===== config.mk =====
export PLATFORM = ihp-sg13g2
export DESIGN_NAME = axi_stream_insert_header_flat
export DESIGN_NICKNAME = d
export VERILOG_FILES = /design/src/rtl/axi_stream_insert_header_pkg.sv /design/src/rtl/axi_stream_insert_header_if.sv /design/src/rtl/axis_hdr_byte_merge.sv /design/src/rtl/axi_stream_insert_header.sv /design/src/flat_wrapper.sv
export SDC_FILE = /design/constraint.sdc
export NUM_CORES = 1
export LEC_CHECK = 0
export ABC_AREA = 1
export BUFFER_PORTS_ARGS = -buffer_cell sg13g2_buf_1
export CORE_MARGIN = 20
export CORE_UTILIZATION = 52
export CTS_BUF_LIST = sg13g2_buf_4 sg13g2_buf_8
export DETAILED_ROUTE_END_ITERATION = 7
export GPL_TIMING_DRIVEN = 1
export PLACE_DENSITY = 0.81
export SLEW_MARGIN = 20
export SYNTH_ARGS = -nofsm -noshare
export SYNTH_HDL_FRONTEND = slang
export SYNTH_SLANG_ARGS = --single-unit

===== constraint.sdc =====
create_clock -name clk -period 1.7 [get_ports clk]
set_input_delay 0.255 -clock clk [delete_from_list [all_inputs] [get_ports clk]]
set_output_delay 0.255 -clock clk [all_outputs]
set_load 0.01 [all_outputs]

===== src/rtl/axi_stream_insert_header_pkg.sv =====
// Shared constants and byte-count helpers
// for the AXI-Stream header inserter.
package axi_stream_insert_header_pkg;

  localparam int DATA_WD_DEF = 32;
  localparam int MAX_BYTES = 64;

  typedef enum logic [1:0] {
    IDLE,
    DATA,
    FLUSH
  } ins_state_e;

  function automatic int unsigned popcount(
    input logic [MAX_BYTES-1:0] keep
  );
    int unsigned n = 0;
    for (int i = 0; i < MAX_BYTES; i++)
      if (keep[i]) n++;
    return n;
  endfunction

  // MSB-aligned run of cnt ones inside a width-bit keep bus.
  function automatic logic [MAX_BYTES-1:0] msb_mask(
    input int unsigned cnt,
    input int unsigned width
  );
    logic [MAX_BYTES-1:0] m = '0;
    for (int unsigned i = 0; i < MAX_BYTES; i++)
      if (i < width && i + cnt >= width)
        m[i] = 1'b1;
    return m;
  endfunction

endpackage


===== src/rtl/axi_stream_insert_header_if.sv =====
// Payload, header and output stream
// signals of the header inserter.
interface axi_stream_insert_header_if
  import axi_stream_insert_header_pkg::*;
#(
  parameter int DATA_WD = DATA_WD_DEF,
  parameter int DATA_BYTE_WD = DATA_WD / 8,
  parameter int BYTE_CNT_WD = $clog2(DATA_BYTE_WD)
);

  logic                    valid_in;
  logic [DATA_WD-1:0]      data_in;
  logic [DATA_BYTE_WD-1:0] keep_in;
  logic                    last_in;
  logic                    ready_in;

  logic                    valid_out;
  logic [DATA_WD-1:0]      data_out;
  logic [DATA_BYTE_WD-1:0] keep_out;
  logic                    last_out;
  logic                    ready_out;

  logic                    valid_insert;
  logic [DATA_WD-1:0]      data_insert;
  logic [DATA_BYTE_WD-1:0] keep_insert;
  logic [BYTE_CNT_WD-1:0]  byte_insert_cnt;
  logic                    ready_insert;

  modport master (
    output valid_in, data_in, keep_in, last_in,
    input  ready_in,
    input  valid_out, data_out, keep_out, last_out,
    output ready_out,
    output valid_insert, data_insert, keep_insert,
    output byte_insert_cnt,
    input  ready_insert
  );

  modport slave (
    input  valid_in, data_in, keep_in, last_in,
    output ready_in,
    output valid_out, data_out, keep_out, last_out,
    input  ready_out,
    input  valid_insert, data_insert, keep_insert,
    input  byte_insert_cnt,
    output ready_insert
  );

endinterface


===== src/rtl/axis_hdr_byte_merge.sv =====
// Joins h carried bytes with the top of the
// incoming word; low h bytes become the carry.
module axis_hdr_byte_merge
  import axi_stream_insert_header_pkg::*;
#(
  parameter int DATA_WD = DATA_WD_DEF,
  parameter int CNT_W = 3
) (
  input  logic [DATA_WD-1:0] carry,
  input  logic [DATA_WD-1:0] data,
  input  logic [CNT_W-1:0]   h,
  output logic [DATA_WD-1:0] word,
  output logic [DATA_WD-1:0] next_carry
);

  logic [DATA_WD-1:0] low_mask;

  // Carry bytes sit LSB-aligned, so they land
  // directly above data once h bytes drop off.
  assign word = DATA_WD'({carry, data} >> {h, 3'b000});

  assign low_mask =
    ~({DATA_WD{1'b1}} << {h, 3'b000});

  assign next_carry = data & low_mask;

endmodule


===== src/rtl/axi_stream_insert_header.sv =====
// Prepends a 1..N byte header to a stream and
// re-packs header plus payload MSB-first.
module axi_stream_insert_header
  import axi_stream_insert_header_pkg::*;
#(
  parameter int DATA_WD = DATA_WD_DEF,
  parameter int DATA_BYTE_WD = DATA_WD / 8,
  parameter int BYTE_CNT_WD = $clog2(DATA_BYTE_WD)
) (
  input logic clk,
  input logic rst,
  axi_stream_insert_header_if.slave bus
);

  localparam int CNT_W = $clog2(DATA_BYTE_WD + 1);

  ins_state_e              state;
  logic [DATA_WD-1:0]      carry;
  logic [CNT_W-1:0]        h;
  logic [CNT_W-1:0]        flush_cnt;
  logic                    valid_q;
  logic [DATA_WD-1:0]      data_q;
  logic [DATA_BYTE_WD-1:0] keep_q;
  logic                    last_q;
  logic                    ready_insert_q;

  logic [DATA_WD-1:0]      in_mask;
  logic [DATA_WD-1:0]      hdr_mask;
  logic [DATA_WD-1:0]      merge_data;
  logic [DATA_WD-1:0]      merge_word;
  logic [DATA_WD-1:0]      merge_carry;
  logic [DATA_BYTE_WD-1:0] keep_last;
  logic [DATA_BYTE_WD-1:0] keep_flush;
  logic [CNT_W-1:0]        h_new;
  int unsigned             hl;
  logic                    ready_in_c;
  logic                    in_fire;
  logic                    out_free;
  logic [BYTE_CNT_WD-1:0]  unused_cnt;

  assign unused_cnt = bus.byte_insert_cnt;

  for (genvar i = 0; i < DATA_BYTE_WD; i++) begin : g_lane
    assign in_mask[i*8 +: 8] = {8{bus.keep_in[i]}};
    assign hdr_mask[i*8 +: 8] = {8{bus.keep_insert[i]}};
  end

  assign h_new =
    CNT_W'(popcount(MAX_BYTES'(bus.keep_insert)));
  assign hl =
    32'(h) + popcount(MAX_BYTES'(bus.keep_in));
  assign keep_last =
    DATA_BYTE_WD'(msb_mask(hl, DATA_BYTE_WD));
  assign keep_flush =
    DATA_BYTE_WD'(msb_mask(32'(flush_cnt), DATA_BYTE_WD));

  // Once a last beat is queued, the next packet's
  // payload must wait for a fresh header.
  assign out_free = !valid_q || bus.ready_out;
  assign ready_in_c = (state == DATA) &&
    (!valid_q || (bus.ready_out && !last_q));
  assign in_fire = bus.valid_in && ready_in_c;

  assign merge_data = (state == FLUSH) ? '0 :
    (bus.data_in & in_mask);

  axis_hdr_byte_merge #(
    .DATA_WD (DATA_WD),
    .CNT_W   (CNT_W)
  ) u_merge (
    .carry      (carry),
    .data       (merge_data),
    .h          (h),
    .word       (merge_word),
    .next_carry (merge_carry)
  );

  always_ff @(posedge clk or posedge rst) begin
    if (rst) begin
      state <= IDLE;
      carry <= '0;
      h <= '0;
      flush_cnt <= '0;
      valid_q <= 1'b0;
      data_q <= '0;
      keep_q <= '0;
      last_q <= 1'b0;
      ready_insert_q <= 1'b0;
    end else begin
      if (valid_q && bus.ready_out)
        valid_q <= 1'b0;
      unique case (state)
        IDLE: begin
          ready_insert_q <= 1'b1;
          if (bus.valid_insert && ready_insert_q) begin
            carry <= bus.data_insert & hdr_mask;
            h <= h_new;
            ready_insert_q <= 1'b0;
            state <= DATA;
          end
        end
        DATA: begin
          if (in_fire) begin
            valid_q <= 1'b1;
            data_q <= merge_word;
            carry <= merge_carry;
            keep_q <= '1;
            last_q <= 1'b0;
            if (bus.last_in) begin
              if (hl <= DATA_BYTE_WD) begin
                keep_q <= keep_last;
                last_q <= 1'b1;
              end else begin
                flush_cnt <= CNT_W'(hl - DATA_BYTE_WD);
                state <= FLUSH;
              end
            end
          end else if (valid_q && bus.ready_out && last_q) begin
            state <= IDLE;
            ready_insert_q <= 1'b1;
          end
        end
        FLUSH: begin
          if (out_free) begin
            valid_q <= 1'b1;
            data_q <= merge_word;
            keep_q <= keep_flush;
            last_q <= 1'b1;
            state <= DATA;
          end
        end
        default: state <= IDLE;
      endcase
    end
  end

  assign bus.ready_in = ready_in_c;
  assign bus.valid_out = valid_q;
  assign bus.data_out = data_q;
  assign bus.keep_out = keep_q;
  assign bus.last_out = last_q;
  assign bus.ready_insert = ready_insert_q;

endmodule


===== src/flat_wrapper.sv =====
// flat-port wrapper written by rule: the top's interface ports become plain ports
module axi_stream_insert_header_flat import axi_stream_insert_header_pkg::*;
#(
  parameter int DATA_WD = DATA_WD_DEF,
  parameter int DATA_BYTE_WD = DATA_WD / 8,
  parameter int BYTE_CNT_WD = $clog2(DATA_BYTE_WD)
)
  (clk, rst, bus_valid_in, bus_data_in, bus_keep_in, bus_last_in, bus_ready_in, bus_valid_out, bus_data_out, bus_keep_out, bus_last_out, bus_ready_out, bus_valid_insert, bus_data_insert, bus_keep_insert, bus_byte_insert_cnt, bus_ready_insert);
  axi_stream_insert_header_if #(.DATA_WD(DATA_WD), .DATA_BYTE_WD(DATA_BYTE_WD), .BYTE_CNT_WD(BYTE_CNT_WD)) bus_i ();
  input logic clk;
  input logic rst;
  input wire logic [$bits(bus_i.valid_in)-1:0] bus_valid_in;
  input wire logic [$bits(bus_i.data_in)-1:0] bus_data_in;
  input wire logic [$bits(bus_i.keep_in)-1:0] bus_keep_in;
  input wire logic [$bits(bus_i.last_in)-1:0] bus_last_in;
  output wire logic [$bits(bus_i.ready_in)-1:0] bus_ready_in;
  output wire logic [$bits(bus_i.valid_out)-1:0] bus_valid_out;
  output wire logic [$bits(bus_i.data_out)-1:0] bus_data_out;
  output wire logic [$bits(bus_i.keep_out)-1:0] bus_keep_out;
  output wire logic [$bits(bus_i.last_out)-1:0] bus_last_out;
  input wire logic [$bits(bus_i.ready_out)-1:0] bus_ready_out;
  input wire logic [$bits(bus_i.valid_insert)-1:0] bus_valid_insert;
  input wire logic [$bits(bus_i.data_insert)-1:0] bus_data_insert;
  input wire logic [$bits(bus_i.keep_insert)-1:0] bus_keep_insert;
  input wire logic [$bits(bus_i.byte_insert_cnt)-1:0] bus_byte_insert_cnt;
  output wire logic [$bits(bus_i.ready_insert)-1:0] bus_ready_insert;
  assign bus_i.valid_in = bus_valid_in;
  assign bus_i.data_in = bus_data_in;
  assign bus_i.keep_in = bus_keep_in;
  assign bus_i.last_in = bus_last_in;
  assign bus_ready_in = bus_i.ready_in;
  assign bus_valid_out = bus_i.valid_out;
  assign bus_data_out = bus_i.data_out;
  assign bus_keep_out = bus_i.keep_out;
  assign bus_last_out = bus_i.last_out;
  assign bus_i.ready_out = bus_ready_out;
  assign bus_i.valid_insert = bus_valid_insert;
  assign bus_i.data_insert = bus_data_insert;
  assign bus_i.keep_insert = bus_keep_insert;
  assign bus_i.byte_insert_cnt = bus_byte_insert_cnt;
  assign bus_ready_insert = bus_i.ready_insert;
  axi_stream_insert_header #(.DATA_WD(DATA_WD), .DATA_BYTE_WD(DATA_BYTE_WD), .BYTE_CNT_WD(BYTE_CNT_WD)) u_core (.clk(clk), .rst(rst), .bus(bus_i));
endmodule

==> results of run 1 <==
## sequential cells by signal, summed over array words and instances (netlist names)
register                 cells
u_core.bus.data_out         32
u_core.flush_cnt             3
u_core.state                 2
u_core.carry                32
u_core.bus.ready_insert      1
u_core.bus.last_out          1
u_core.h                     3
u_core.bus.keep_out          4
u_core.bus.valid_out         1
## final timing paths
path | to | slack (ns) | cells after the start
min in group asynchronous | u_core.bus.data_out[3]$_DFFE_PP0P_ | 0.20 | 2
hold reg to reg | u_core.carry[15]$_DFFE_PP0P_ | 0.29 | 2
max in group asynchronous | u_core.carry[10]$_DFFE_PP0P_ | 0.96 | 4
setup / recovery | u_core.bus.data_out[26]$_DFFE_PP0P_ | 0.17 | 8
setup reg to reg | u_core.bus.data_out[26]$_DFFE_PP0P_ | 0.17 | 8
hold / removal | u_core.bus.last_out$_DFFE_PP0P_ | 0.12 | 3
## worst register-to-register path, delay by kind of cell (launching register included)
| family | cells | stage delay (ns) |
|---|---|---|
| AO/OA/AOI/OAI | 2 | 0.14 |
| buffers and inverters | 3 | 0.47 |
| multiplexers | 1 | 0.13 |
| flip-flops | 1 | 0.24 |
| AND/OR/NAND/NOR | 2 | 0.43 |
## where the power goes
part	internal, uW	total [uW]	switching, uW
registers	3700	4100	400
logic	1300	3800	2500
clock network	711	1210	502
total	5710	9110	3400
## metrics by stage
| stage | hold slack [ns] | total power (uW) | util | setup WS, ns | cells |
|---|---|---|---|---|---|
| 5_1_grt | 0.112 | 9590 | 0.630 | 0.0810 | 873 |
| 2_1_floorplan | 0.268 | 6450 | - | 0.411 | 695 |
| 3_3_place_gp | 0.278 | 7650 | 0.607 | 0.210 | 855 |
| 4_1_cts | 0.116 | 9040 | 0.630 | 0.212 | 873 |
| 6_report | 0.123 | 9110 | 0.630 | 0.173 | 873 |
| 3_5_place_dp | 0.283 | 7810 | 0.607 | 0.0698 | 855 |
## kinds of logic (layout without fill, tap and decap cells)
group	Yosys count	after routing
xor gates and xnor gates	6	6
and+or+nand+nor	260	260
buffers and inverters	126	304
AOI/OAI and AO/OA	211	211
muxes	13	13
DFF	79	79
## cell type report
cell class                 count  share of cell area
multi-input combinational    490               0.420
sequential                    79               0.362
timing repair buffer         193               0.133
inverter                      93              0.0483
clock buffer                  17              0.0366
clock inverter                 1            0.000509
## Yosys cell counts
master,number,share of area
or2_1,1,0.00099
nor3_1,6,0.0060
nand4_1,2,0.0024
nor2_1,57,0.045
o21ai_1,93,0.092
inv_1,88,0.052
a21o_1,2,0.0028
mux2_1,13,0.026
a21oi_1,47,0.047
buf_1,23,0.018
a22oi_1,49,0.058
xor2_1,1,0.0016
xnor2_1,5,0.0080
inv_2,5,0.0040
and2_1,4,0.0040
nor2_2,8,0.0095
a21oi_2,2,0.0032
nand2b_1,4,0.0040
nand2_2,8,0.0095
nand3_1,12,0.012
a221oi_1,18,0.029
nand2_1,140,0.11
nor2b_1,16,0.016
nor3_2,1,0.0018
dfrbpq_1,79,0.42
buf_2,10,0.0099
and3_1,1,0.0014
## layer usage
layer   wire [um]  share of wire  track usage  vias to the layer above
Metal2      12000           0.49        0.281                     2539
Metal5         70         0.0028            0                        -
Metal3      10600           0.43        0.170                      307
Metal4       1970          0.080      0.00898                        9
Metal1          -              -            -                     2753
==> key figures, run 1 <==
Critical path
  • Worst path slowest cell: nor2_1
  • Critical Path RT: 1.92 ns
  • CP Launch Point: u_core.h[2]$_DFFE_PP0P_
  • Cell family with the largest share of critical-path delay: buffers and inverters
  • Startpoint Class: flip-flop
  • Worst path arrival time: around 1.7 ns
  • Critical path peak fanout: 8
  • CP bufs+invs: 3
  • CP Cell Sequence: inv_1 -> nor2_1 -> buf_2 -> buf_1 -> nor2b_1 -> a21oi_1 -> o21ai_1 -> mux2_1
  • Crit-path max cell delay: around 0.30 ns
  • FF-to-FF Start: u_core.h[2]$_DFFE_PP0P_
  • Setup Crit Path Kind: flip-flop to flip-flop
  • CP endpoint kind: flip-flop

Detailed routing
  • Vias: 5608
  • Per-cell routed wire length: between 20 and 30 um
  • Number of remaining DRC errors: 0
  • Antenna viol nets, final: 0
  • DRT Pass-1 Iters: 5
  • Total wire length: ~25000 um
  • Vias per cell: about 6.4
  • Starting DRT DRC Count: 475

Floorplanning
  • I/O pin total: 120
  • Initial core utilization: 0.538
  • Die area: ~30000 um2
  • Die Y-Extent: about 170 um
  • Chip Width: 173 um
  • Std cell rows: 34
  • N_taps: 0
  • Core box area: 17000 um2

Layout
  • Reg area: ~3900 um2
  • Most common cell after layout, fill and taps aside: buf_1
  • Most frequent cells in the layout: buf_1 (180), nand2_1 (140), o21ai_1 (93), inv_1 (88), dfrbpq_1 (79)
  • Number of diodes: 0
  • Fill cells: just over 900
  • Final instance area: between 10000 and 15000 um2
  • Share of layout cells above drive strength 1: 0.0630
  • Area growth syn-to-layout: 17.2%
  • Area of the multi-input gates: 4490 um2
  • Layout Nets: 954

Status
  • Status: complete, but fails checks
  • Failing checks: max-fanout violations

Run
  • Max-cap viol count: 0

Clock network
  • Clock buffer depth: 2
  • Post-CTS Resized: 0
  • Clock transition at the registers of the reported paths: 0.04 ns
  • Postcts setup bufs: 0
  • Hold Buf Count CTS: 0
  • Htree depth: 4
  • Clock sink count: 79
  • TritonCTS clock tree: built
  • Clk root buf: buf_4
  • CTS Buf Count: 17
  • Worst skew pair latency: around 0.33 ns

Timing
  • Worst-margin pin slew: ~0.46 ns
  • Crit share post-route: 0.898
  • Pins over their fanout limit: 1
  • Final Skew: 0.00407 ns
  • Setup TNS: 0 ns
  • Final hold vios: 0
  • Min cycle time layout: ~1.5 ns
  • Max Slew Vio Count: 0
  • Final setup fails: 0
  • Fmax: approximately 650 MHz
  • RSZ-0062 raised after global routing: no
  • Rel. slew slack: 0.816

Power and ir drop
  • Peak VDD IR: 26.0 mV
  • Pwr dens: around 850 nW/um2
  • Lkg Pwr: ~0.44 uW

Global route
  • Grt total ovfl: 0
  • Initial antenna violation count: 0
  • First-pass GRT wire length: around 37000 um
  • Vias in the first global route: 5382
  • Largest net degree at the start of global routing: 17
  • GRT Util Overall: 0.112

Synthesis
  • Simple-gate share of the synthesized area: 0.224
  • Syn Nets: between 700 and 800
  • Largest family of logic cells by synthesized area: compound AO/OA/AOI/OAI gates
  • Synth Register Bits: ~80
  • Post-Syn Area per Cell: 13.1 um2
  • Compound-gate portion of the synthesized area: 0.232
  • Yosys warns: 1
  • Post-synthesis sequential area ratio: 0.424
  • Distinct cell type count after synthesis: 27
  • Synth Instances: between 600 and 700
  • XOR/XNOR Fraction of Synth Area: 0.00954
  • Mux share of post-synthesis cell area: 0.0258
  • Synthesized cell area: roughly 9100 um2

Min path
  • Beginning of the worst hold path: bus_last_in
  • Path type of the worst min-delay path: input pin to flip-flop

Place
  • PortBufs: 117
  • Placed instance area: between 10000 and 15000 um2
  • GP Congestion: ~0.6
  • Post-DP HPWL: approximately 21000 um
(Power assumes the default switching activity.)
==> run 2, diff against run 1 <==
- CORE_UTILIZATION: 52 -> 57
- PLACE_DENSITY: 0.81 -> 0.85
- clock period: 1.7 -> 1.65 ns (I/O delays scaled with it)
==> run 2 against run 1 <==
The flow still finishes with violations (max-fanout violations). Core utilization rose by 7.2 points. Setup slack worse by 0.019 ns. Combinational power is 4% higher. Fmax increased by 2.1%. Highest routed layer unchanged. Sequential cell count stayed put. Hold slack got worse by 0.0018 ns. Sequential power rose by 3%. Die area is 6.8% lower. Clock power grew 3%. Via count up 1.6%. Global-route usage increased by 0.79 points.
==> key figures, run 2 (synthesis results as in run 1) <==
Status
  • Status: complete, but fails checks
  • Failing checks: max-fanout violations

Clock network
  • Clock transition at the registers of the reported paths: roughly 0.03 ns
  • Post-CTS Resized: 0
  • TritonCTS clock tree: built
  • Htree depth: 4
  • Postcts setup bufs: 0
  • CTS Buf Count: 17
  • Worst skew pair latency: roughly 0.34 ns
  • Clk root buf: buf_4
  • Clock buffer depth: 2
  • Clock sink count: 79
  • Hold Buf Count CTS: 0

Run
  • Max-cap viol count: 0

Place
  • Placed cells: 855
  • PortBufs: between 100 and 150
  • GP Congestion: just over 0.6
  • Pre-CTS setup slack: approximately 0.040 ns
  • Post-DP HPWL: approximately 20000 um

Detailed routing
  • DRT Pass-1 Iters: 5
  • Vias: roughly 5700
  • Antenna viol nets, final: 0
  • Per-cell routed wire length: approximately 28 um
  • Number of remaining DRC errors: 0
  • Total wire length: between 20000 and 25000 um
  • Vias per cell: approximately 6.5
  • Starting DRT DRC Count: 431

Critical path
  • Startpoint Class: flip-flop
  • Crit path to: u_core.carry[26]$_DFFE_PP0P_
  • R2R Setup Slk: approximately 0.15 ns
  • Crit Reg-Reg Endpoint: u_core.carry[26]$_DFFE_PP0P_
  • CP Launch Point: u_core.state[0]$_DFFE_PP0P_
  • CP endpoint kind: flip-flop
  • Critical path peak fanout: 8
  • FF-to-FF path depth: 12
  • FF-to-FF Start: u_core.state[0]$_DFFE_PP0P_
  • Critical Path RT: approximately 1.9 ns
  • Setup Crit Path Kind: flip-flop to flip-flop
  • Worst path arrival time: ~1.7 ns

Timing
  • Final setup fails: 0
  • Rel. slew slack: 0.800
  • Pins over their fanout limit: 1
  • Final hold vios: 0
  • Final Skew: roughly 0.0051 ns
  • Setup ws final: about 0.15 ns
  • Max Slew Vio Count: 0
  • RSZ-0062 raised after global routing: no
  • Setup TNS: 0 ns
  • Fmax: about 670 MHz
  • Worst-margin pin slew: roughly 0.50 ns
  • Min cycle time layout: between 1 and 1.5 ns
  • Crit share post-route: 0.907

Layout
  • Layout Nets: approximately 950
  • Number of diodes: 0
  • Non-filler cells, final: slightly below 900
  • Area growth syn-to-layout: 17.5%
  • Fill cells: 766
  • Layout Utilization: 0.703
  • Most common cell after layout, fill and taps aside: buf_1
  • Most frequent cells in the layout: buf_1 (183), nand2_1 (140), o21ai_1 (93), inv_1 (88), dfrbpq_1 (79)
  • Share of layout cells above drive strength 1: 0.0596

Floorplanning
  • Core box area: 15300 um2
  • I/O pin total: between 100 and 150
  • Die Y-Extent: about 170 um
  • Die area: between 20000 and 30000 um2
  • N_taps: 0
  • Initial core utilization: 0.598
  • Std cell rows: 32
  • Chip Width: roughly 170 um

Global route
  • GRT Util Overall: 0.120
  • First-pass GRT wire length: roughly 38000 um
  • Initial antenna violation count: 0
  • Vias in the first global route: 5493
  • Grt total ovfl: 0
  • Largest net degree at the start of global routing: 17

Min path
  • Path type of the worst min-delay path: input pin to flip-flop

Power and ir drop
  • Pwr dens: 881 nW/um2
  • Lkg Pwr: ~0.34 uW
  • Peak VDD IR: about 18 mV
  • Overall power: 9450 uW
-- run 2: how the worst min path moves through the flow --
stage                                                to                                 from  cells after the start
finish              u_core.bus.ready_insert$_DFFE_PP0P_                        bus_ready_out                      3
global route               u_core.carry[11]$_DFFE_PP0P_                  bus_data_insert[11]                      3
detailed placement  u_core.bus.data_out[22]$_DFFE_PP0P_  u_core.bus.data_out[22]$_DFFE_PP0P_                      2
CTS                        u_core.carry[11]$_DFFE_PP0P_                  bus_data_insert[11]                      3
global placement    u_core.bus.data_out[17]$_DFFE_PP0P_  u_core.bus.data_out[17]$_DFFE_PP0P_                      2
floorplan                  u_core.carry[10]$_DFFE_PP0P_         u_core.carry[10]$_DFFE_PP0P_                      2
-- run 2: report_power, final --
group          switching (uW)  internal, uW
combinational            2590          1380
sequential                418          3810
clock                     516           733
total                    3520          5930
-- run 2: area by class of cell --
| cell class | instances | area (um2) | area share |
|---|---|---|---|
| Multi-Input combinational cell | 490 | 4490 | 0.418 |
| Inverter | 93 | 517 | 0.0482 |
| Clock buffer | 17 | 392 | 0.0365 |
| Timing Repair Buffer | 193 | 1460 | 0.136 |
| Clock inverter | 1 | 5.44 | 0.000507 |
| Sequential cell | 79 | 3870 | 0.361 |
-- run 2: through the flow --
stage / hold WS (ns) / instance area, um2
6_report: 0.121 / 10700
3_3_place_gp: 0.278 / 10300
3_5_place_dp: 0.282 / 10300
4_1_cts: 0.110 / 10700
2_1_floorplan: 0.268 / 9130
5_1_grt: 0.102 / 10700
-- run 2: worst max-delay path, cell delays in order (launching register included) --
cell and delay (ns):
dfrbpq_1 0.23, inv_2 0.05, nor2_2 0.11, inv_2 0.11
nor3_2 0.12, nand2_2 0.11, inv_1 0.08, nor2_1 0.06
buf_8 0.09, buf_1 0.11, buf_1 0.15, nand2_1 0.08
o21ai_1 0.07
-- run 2: layer usage --
metal,GRT usage,up-vias,routed length (um)
Metal2,0.294,2600,11600
Metal5,0,-,36
Metal1,-,2747,-
Metal3,0.186,343,10900
Metal4,0.0126,8,2090
==> run 3, diff against run 2 <==
- BUFFER_PORTS_ARGS: -buffer_cell sg13g2_buf_1 -> -buffer_cell sg13g2_buf_2
==> run 3 against run 2 <==
The flow still finishes with violations (max-fanout violations). Wire length increased by 2.8%. Final area up 2.2%. Clock skew is 0.00058 ns lower. Hold slack worse by 0.010 ns. Count of clock-buffer cells in the layout unchanged. Fmax is 3.9% lower. Critical path depth down 4. Power is 1.8% higher. Via count rose by 2.5%. Largest cell class unchanged.
==> key figures, run 3 (synthesis results as in run 1) <==
Timing
  • Final Skew: roughly 0.0045 ns
  • Final setup fails: 0
  • Final hold vios: 0
  • Rel. slew slack: 0.813
  • Pins over their fanout limit: 1
  • RSZ-0062 raised after global routing: no
  • Worst-margin pin slew: ~0.47 ns
  • Final hold slack: around 0.11 ns
  • Fmax: around 640 MHz
  • Max Slew Vio Count: 0
  • Crit share post-route: 0.943
  • Setup TNS: 0 ns
  • Min cycle time layout: approximately 1.6 ns
  • Setup ws final: approximately 0.093 ns

Critical path
  • CP endpoint kind: flip-flop
  • Worst path slowest cell: dfrbpq_1
  • Cell family with the largest share of critical-path delay: buffers and inverters
  • Critical path peak fanout: 8
  • Startpoint Class: flip-flop
  • Crit-path max cell delay: around 0.28 ns
  • Setup Crit Path Kind: flip-flop to flip-flop
  • FF-to-FF path depth: 8
  • Most frequent CP cell: buf_1
  • Critical Path RT: 1.85 ns
  • CP Cell Sequence: buf_1 -> buf_1 -> buf_1 -> o21ai_1 -> nand2_1 -> o21ai_1 -> nor3_1 -> a22oi_1
  • Worst path arrival time: 1.76 ns
  • Critical path depth: 8
  • CP bufs+invs: 3

Global route
  • Largest net degree at the start of global routing: 17
  • First-pass GRT wire length: between 30000 and 40000 um
  • Grt total ovfl: 0
  • Vias in the first global route: ~5500
  • GRT Util Overall: 0.122
  • Initial antenna violation count: 0

Power and ir drop
  • Psw: roughly 3600 uW
  • Peak VDD IR: roughly 13 mV
  • Seq pwr share: 0.440
  • Combinational Power Share: 0.430
  • Clock network power share: 0.131
  • Sw frac: 0.373
  • Internal power of the cells: 6040 uW
  • Lkg Pwr: approximately 0.34 uW
  • Pwr dens: 877 nW/um2

Detailed routing
  • Total wire length: ~25000 um
  • DRT Pass-1 Iters: 8
  • Antenna viol nets, final: 0
  • Vias: 5838
  • Number of remaining DRC errors: 0
  • Per-cell routed wire length: between 20 and 30 um
  • Starting DRT DRC Count: roughly 570
  • Vias per cell: roughly 6.7

Floorplanning
  • Chip Width: approximately 170 um
  • Initial core utilization: 0.598
  • I/O pin total: 120
  • Core box area: ~15000 um2
  • Std cell rows: 32
  • Die Y-Extent: 167 um
  • Die area: 27700 um2
  • N_taps: 0

Run
  • Max-cap viol count: 0

Layout
  • Layout Nets: 956
  • Area of the multi-input gates: roughly 4500 um2
  • Most common cell after layout, fill and taps aside: nand2_1
  • Layout Utilization: 0.718
  • Number of diodes: 0
  • Reg area: 3870 um2
  • Most frequent cells in the layout: nand2_1 (140), buf_2 (125), o21ai_1 (93), inv_1 (88), dfrbpq_1 (79)
  • Area growth syn-to-layout: 20.2%
  • Fill cells: about 750
  • Share of layout cells above drive strength 1: 0.195

Clock network
  • Clock sink count: a little under 80
  • Post-CTS Resized: 0
  • Postcts setup bufs: 0
  • Clk root buf: buf_4
  • Htree depth: 4
  • TritonCTS clock tree: built
  • Clock transition at the registers of the reported paths: 0.04 ns
  • Clock buffer depth: 2
  • Hold Buf Count CTS: 0
  • Worst skew pair latency: roughly 0.34 ns
  • CTS Buf Count: 17

Place
  • GP Congestion: roughly 0.61
  • Post-DP HPWL: roughly 21000 um
  • Pre-CTS setup slack: 0.0943 ns
  • PortBufs: about 120

Min path
  • Path type of the worst min-delay path: input pin to flip-flop
  • Worst hold path depth: 3

Status
  • Failing checks: max-fanout violations
  • Status: complete, but fails checks
run 3: cell types whose count changed in the layout (fill, tap and decap cells not counted), sizes merged:
cell | previous run | this run
buf | 210 | 212
run 3: routing by layer:
layer	vias to the layer above	wire [um]	track usage
Metal5	-	176	0
Metal1	2748	-	-
Metal2	2653	11900	0.315
Metal4	39	2440	0.00599
Metal3	398	10800	0.183
run 3: worst reg2reg max path, stage by stage, from the launching register on:
cell	delay, ns
dfrbpq_1	0.28
buf_1	0.21
buf_1	0.19
buf_1	0.20
o21ai_1	0.12
nand2_1	0.05
o21ai_1	0.05
nor3_1	0.22
a22oi_1	0.10
run 3: cell type report:
| class | instances | share of cell area |
|---|---|---|
| multi-input cells | 490 | 0.409 |
| repair buffers | 195 | 0.155 |
| flip-flops and latches | 79 | 0.353 |
| clock inverters | 1 | 0.000496 |
| inverters | 93 | 0.0471 |
| clock buffers | 17 | 0.0357 |
run 3: path summary, 6_finish.rpt:
path / start / to / slack, ns
worst max-delay path: u_core.h[0]$_DFFE_PP0P_ / u_core.bus.data_out[10]$_DFFE_PP0P_ / 0.09
worst min-delay path: bus_last_in / u_core.bus.last_out$_DFFE_PP0P_ / 0.11
worst max register to register: u_core.h[0]$_DFFE_PP0P_ / u_core.bus.data_out[10]$_DFFE_PP0P_ / 0.09
worst min register to register: u_core.bus.data_out[21]$_DFFE_PP0P_ / u_core.bus.data_out[21]$_DFFE_PP0P_ / 0.29
max in group asynchronous: rst / u_core.bus.data_out[4]$_DFFE_PP0P_ / 0.98
min in group asynchronous: rst / u_core.state[1]$_DFFE_PP0P_ / 0.17
run 3: power by group through the flow:
stage	Combinational, uW	Sequential (uW)	Clock, uW
floorplan	2480	4170	0
global placement	3820	4230	0
detailed placement	3990	4250	0
CTS	4030	4230	1270
global route	4490	4300	1340
finish	4130	4230	1260
run 3: per-stage QoR:
step	std cells	power (uW)	cell area (um2)
2_1_floorplan	695	6650	9130
3_3_place_gp	857	8050	10600
3_5_place_dp	857	8240	10600
4_1_cts	875	9520	11000
5_1_grt	875	10100	11000
6_report	875	9620	11000
